<file path="src/rtl/apb_pkg.sv">
// Shared APB definitions: bus width defaults, requester state encoding and register-slave address map.
package apb_pkg;

  localparam int unsigned APB_ADDR_W = 32;
  localparam int unsigned APB_DATA_W = 32;

  typedef enum logic [1:0] {
    IDLE   = 2'd0,
    SETUP  = 2'd1,
    ACCESS = 2'd2,
    RESP   = 2'd3
  } apb_master_state_e;

  localparam logic [APB_ADDR_W-1:0] APB_REG0_ADDR = 32'h0000_1000;
  localparam logic [APB_ADDR_W-1:0] APB_REG1_ADDR = 32'h0000_1004;
  localparam logic [APB_ADDR_W-1:0] APB_REG2_ADDR = 32'h0000_1008;
  localparam logic [APB_ADDR_W-1:0] APB_REG3_ADDR = 32'h0000_100C;

endpackage

</file>
<file path="src/rtl/apb_timeout_ctr.sv">
// Counts PREADY-low ACCESS cycles; expire_c_o flags the cycle in which the LIMIT-th such cycle occurs.
module apb_timeout_ctr #(
  parameter int unsigned LIMIT = 16
) (
  input  logic clk,
  input  logic rst_n,
  input  logic clear_i,
  input  logic inc_i,
  output logic expire_c_o
);

  localparam int unsigned CW = $clog2(LIMIT + 1);

  logic [CW-1:0] count_q, count_d;

  // Saturate at LIMIT so a stalled clear can never wrap the count.
  always_comb begin
    count_d = count_q;
    if (clear_i) begin
      count_d = '0;
    end else if (inc_i && (count_q != CW'(LIMIT))) begin
      count_d = count_q + CW'(1);
    end
  end

  always_ff @(posedge clk or negedge rst_n) begin
    if (!rst_n) begin
      count_q <= '0;
    end else begin
      count_q <= count_d;
    end
  end

  assign expire_c_o = inc_i && !clear_i && (count_q == CW'(LIMIT - 1));

endmodule

</file>
<file path="src/rtl/apb_master.sv">
// Single-outstanding APB requester: cmd valid/ready in, SETUP/ACCESS on APB, rsp valid/ready out.
// Optional ACCESS timeout is compiled in with `define APB_MASTER_TIMEOUT_EN.
module apb_master
  import apb_pkg::*;
#(
  parameter int unsigned ADDR_W         = APB_ADDR_W,
  parameter int unsigned DATA_W         = APB_DATA_W,
  parameter int unsigned TIMEOUT_CYCLES = 16
) (
  input  logic              PCLK,
  input  logic              PRESETn,
  input  logic              cmd_valid,
  output logic              cmd_ready,
  input  logic              cmd_write,
  input  logic [ADDR_W-1:0] cmd_addr,
  input  logic [DATA_W-1:0] cmd_wdata,
  output logic              rsp_valid,
  input  logic              rsp_ready,
  output logic [DATA_W-1:0] rsp_rdata,
  output logic              rsp_err,
  output logic              PSEL,
  output logic              PENABLE,
  output logic              PWRITE,
  output logic [ADDR_W-1:0] PADDR,
  output logic [DATA_W-1:0] PWDATA,
  input  logic [DATA_W-1:0] PRDATA,
  input  logic              PREADY,
  input  logic              PSLVERR
);

  if (TIMEOUT_CYCLES == 0) begin : g_bad_timeout_param
    $error("apb_master: TIMEOUT_CYCLES must be >= 1");
  end

  apb_master_state_e state_q, state_d;

  logic              cmd_ready_q, cmd_ready_d;
  logic              psel_q, psel_d;
  logic              penable_q, penable_d;
  logic              pwrite_q, pwrite_d;
  logic [ADDR_W-1:0] paddr_q, paddr_d;
  logic [DATA_W-1:0] pwdata_q, pwdata_d;
  logic              rsp_valid_q, rsp_valid_d;
  logic [DATA_W-1:0] rsp_rdata_q, rsp_rdata_d;
  logic              rsp_err_q, rsp_err_d;
  logic              timeout_c;

`ifdef APB_MASTER_TIMEOUT_EN
  apb_timeout_ctr #(
    .LIMIT(TIMEOUT_CYCLES)
  ) u_timeout_ctr (
    .clk       (PCLK),
    .rst_n     (PRESETn),
    .clear_i   (state_q != ACCESS),
    .inc_i     ((state_q == ACCESS) && !PREADY),
    .expire_c_o(timeout_c)
  );
`else
  assign timeout_c = 1'b0;
`endif

  // Next-state logic; bus/handshake flags are decoded from the next state so they come straight off flops.
  always_comb begin
    state_d     = state_q;
    pwrite_d    = pwrite_q;
    paddr_d     = paddr_q;
    pwdata_d    = pwdata_q;
    rsp_rdata_d = rsp_rdata_q;
    rsp_err_d   = rsp_err_q;

    unique case (state_q)
      IDLE: begin
        if (cmd_valid && cmd_ready_q) begin
          pwrite_d = cmd_write;
          paddr_d  = cmd_addr;
          pwdata_d = cmd_wdata;
          state_d  = SETUP;
        end
      end
      SETUP: begin
        state_d = ACCESS;
      end
      ACCESS: begin
        // A completing PREADY takes priority over an expiring timeout.
        if (PREADY) begin
          rsp_rdata_d = pwrite_q ? '0 : PRDATA;
          rsp_err_d   = PSLVERR;
          state_d     = RESP;
        end else if (timeout_c) begin
          rsp_rdata_d = '0;
          rsp_err_d   = 1'b1;
          state_d     = RESP;
        end
      end
      RESP: begin
        if (rsp_ready) begin
          state_d = IDLE;
        end
      end
      default: begin
        state_d = IDLE;
      end
    endcase

    cmd_ready_d = (state_d == IDLE);
    psel_d      = (state_d == SETUP) || (state_d == ACCESS);
    penable_d   = (state_d == ACCESS);
    rsp_valid_d = (state_d == RESP);
  end

  always_ff @(posedge PCLK or negedge PRESETn) begin
    if (!PRESETn) begin
      state_q     <= IDLE;
      cmd_ready_q <= 1'b0;
      psel_q      <= 1'b0;
      penable_q   <= 1'b0;
      pwrite_q    <= 1'b0;
      paddr_q     <= '0;
      pwdata_q    <= '0;
      rsp_valid_q <= 1'b0;
      rsp_rdata_q <= '0;
      rsp_err_q   <= 1'b0;
    end else begin
      state_q     <= state_d;
      cmd_ready_q <= cmd_ready_d;
      psel_q      <= psel_d;
      penable_q   <= penable_d;
      pwrite_q    <= pwrite_d;
      paddr_q     <= paddr_d;
      pwdata_q    <= pwdata_d;
      rsp_valid_q <= rsp_valid_d;
      rsp_rdata_q <= rsp_rdata_d;
      rsp_err_q   <= rsp_err_d;
    end
  end

  assign cmd_ready = cmd_ready_q;
  assign PSEL      = psel_q;
  assign PENABLE   = penable_q;
  assign PWRITE    = pwrite_q;
  assign PADDR     = paddr_q;
  assign PWDATA    = pwdata_q;
  assign rsp_valid = rsp_valid_q;
  assign rsp_rdata = rsp_rdata_q;
  assign rsp_err   = rsp_err_q;

endmodule

</file>
<file path="config.mk">
export PLATFORM = ihp-sg13g2
export DESIGN_NAME = apb_master
export DESIGN_NICKNAME = d
export VERILOG_FILES = /design/src/rtl/apb_pkg.sv /design/src/rtl/apb_timeout_ctr.sv /design/src/rtl/apb_master.sv
export SDC_FILE = /design/constraint.sdc
export NUM_CORES = 1
export LEC_CHECK = 0
export BUFFER_PORTS_ARGS = -buffer_cell sg13g2_buf_2
export CAP_MARGIN = 20
export CORE_ASPECT_RATIO = 0.7
export CORE_MARGIN = 24
export CORE_UTILIZATION = 53
export CTS_BUF_LIST = sg13g2_buf_4
export DETAILED_ROUTE_END_ITERATION = 8
export GPL_TIMING_DRIVEN = 0
export PLACE_DENSITY_LB_ADDON = 0.05
export SLEW_MARGIN = 40
export SYNTH_ARGS = -nofsm -noshare
export SYNTH_HDL_FRONTEND = slang
export SYNTH_SLANG_ARGS = --single-unit
</file>
<file path="constraint.sdc">
create_clock -name PCLK -period 1.8 [get_ports PCLK]
set_input_delay 0.36 -clock PCLK [delete_from_list [all_inputs] [get_ports PCLK]]
set_output_delay 0.36 -clock PCLK [all_outputs]
set_load 0.005 [all_outputs]
</file>
==> impl_metrics.toml <==
[floorplan]
taps = 0
rows = 25
die_area_um2 = 28100
io_pins = 205
die_w_um = 190
fp.dieH_um = 148
core_um2 = 13400
initial_core_util = 0.559

[sta]
finalSetupViolCount = 0
final_hold_viol_count = 0
fmax_mhz = 675
finalCritPeriodShare = 0.823
worst_pin_slew_ns = 0.299
slew_headroom = 0.881
finalClockSkew_ns = 0.00573
rsz0062_at_grt = "no"
period_minus_slack_ns = 1.48
drv_fanout = 1
final_max_slew_viol_count = 0
worst_slack_ns = 0.318

[global_route]
gr-total-overflow = 0
grt_usage = 0.0847
antenna_found_initial = 0
first_global_vias = 3504
grt_max_degree = 17
grt_pass1_wl_um = 25800

[logic_synthesis]
synth_comb_area_leader = "multiplexers"
yosys_warnings = 1
syn_area_per_cell_um2 = 24.8
synthMuxAreaShare = 0.162
yosys.area_share.xor_xnor = 0
yosysUniqueCellTypes = 16
syn-num-nets = 405
syn-cell-area_um2 = 7500
ys_seq_area_frac = 0.679
ys_ff_latch = 104
synth_compound_area_frac = 0.0411
synth_cells = 302
synthSimpleGateAreaFrac = 0.0873

[routing]
dr.pass1.iters = 4
viasPerCell = 5.39
vias = 3069
post_drt_wl_per_cell_um = 31.4
route.detailed.drc = 0
final_antenna_net_count = 0
wl_um = 17900
drt_iter0_drc = 120

[finish]
drive_gt1_frac = 0.413
layout_commonest_cell = "buf_2"
fin_nets = 666
layout.cells.most_common_list = "210 x buf_2, 104 x dfrbpq_1, 67 x mux2_1"
num-fill-cells = 589
final_core_util = 0.739
diodes = 0
area_growth_pct = 32.2

[clock_network]
cts_setup_buffers = 0
cts_buffer_depth = 2
htreeDepth = 4
clockRootBuffer = "buf_4"
ctsResizeCount = 0
cts.hold.buffers_added = 0
cts-buffers-inserted = 17
cts_num_sinks = 104
clkTransAtPathRegs_ns = 0.05
cts_tree = "done"
clock_latency_ns = 0.29

[placement]
gp_congestion = 0.598
portBuffers = 204
dpl.hpwl_um = 15000
place_ws_ns = 0.142

[critical_path]
worstPathRequired_ns = 1.97
crit_path_end_kind = "flop"
cp_max_fo = 8
crit_arrival_ns = 1.65
path_class = "flop to flop"
start_kind = "flop"

[power]
power.density_nw_per_um2 = 805
ir_drop_mv = 9.67
leakage_nw = 291

[outcome]
status = "finished with violations"
failed_checks = "max-fanout violations"

[worst_hold_path]
hold_path.class = "primary input to flop"

[job]
drv_cap = 0
## layout make-up
class	count	area, um2	share of cell area
sequential	104	5090	0.514
inverter	1	5.44	0.000549
clock buffer	17	247	0.0249
buffer	18	221	0.0223
multi-input combinational	179	2180	0.220
clock inverter	8	43.5	0.00439
timing repair buffer	242	2130	0.214
## worst max-delay path: stages, from the launching register on
cell and delay, ns:
dfrbpq_1 0.26, nor2_2 0.09, nand2b_2 0.05, buf_4 0.10, buf_1 0.26, buf_8 0.15
buf_1 0.22, mux2_1 0.22
## synthesized netlist by cell type
cell type | instances | area (um2)
nand2b_2 | 1 | 14.5
nor2_2 | 1 | 10.9
buf_1 | 6 | 43.5
nand3b_1 | 1 | 12.7
nand3_1 | 3 | 27.2
nor2b_1 | 1 | 9.07
buf_2 | 6 | 54.4
buf_8 | 4 | 94.3
and2_1 | 2 | 18.1
inv_1 | 1 | 5.44
nand2_1 | 35 | 254
mux2_1 | 67 | 1220
nand2b_1 | 34 | 308
buf_4 | 2 | 29.0
dfrbpq_1 | 104 | 5090
o21ai_1 | 34 | 308
## cell families after synthesis
group,after synthesis
AOI/OAI and AO/OA,34
buffers and inverters,19
muxes,67
DFF,104
and+or+nand+nor,78
## flip-flops by register name, summed over array words and instances, names as in the netlist
name	cells
PADDR	32
PENABLE	1
PSEL	1
PWDATA	32
PWRITE	1
cmd_ready	1
rsp_err	1
rsp_rdata	32
rsp_valid	1
state_q	2
## worst paths after layout
path                                from             to  slack (ns)  cells after the start
setup / recovery              state_q[0]     PWDATA[11]        0.32                      7
min in group asynchronous        PRESETn     PWDATA[21]        0.68                      4
hold / removal                    PREADY        PENABLE        0.23                      2
max in group asynchronous        PRESETn       PADDR[2]        0.97                      4
hold reg to reg            rsp_rdata[25]  rsp_rdata[25]        0.29                      2
setup reg to reg              state_q[0]     PWDATA[11]        0.32                      7
## metal layers
| metal | share of wire | vias up | GRT usage | routed length [um] |
|---|---|---|---|---|
| Metal5 | 0 | - | 0 | 0 |
| Metal2 | 0.52 | 1418 | 0.200 | 9260 |
| Metal4 | 0.0025 | 0 | 0 | 45 |
| Metal1 | - | 1639 | - | - |
| Metal3 | 0.48 | 12 | 0.145 | 8550 |
## power by group
group | switching (mW) | total, mW | internal (mW)
Combinational | 0.875 | 2.14 | 1.27
Sequential | 0.362 | 5.00 | 4.64
Clock | 0.480 | 0.839 | 0.359
## per-stage QoR
stage | total power, mW | instance area [um2] | hold slack [ns] | std cells | TNS, ns
final | 7.98 | 9920 | 0.234 | 569 | 0
after global routing | 8.41 | 9920 | 0.203 | 569 | 0
after CTS | 8.07 | 9920 | 0.215 | 569 | 0
after detailed placement | 7.24 | 9630 | 0.275 | 544 | 0
after global placement | 7.12 | 9350 | 0.270 | 506 | -2.76
after floorplan | 5.93 | 7500 | 0.270 | 302 | 0
Power figures use the tool's default switching activity.
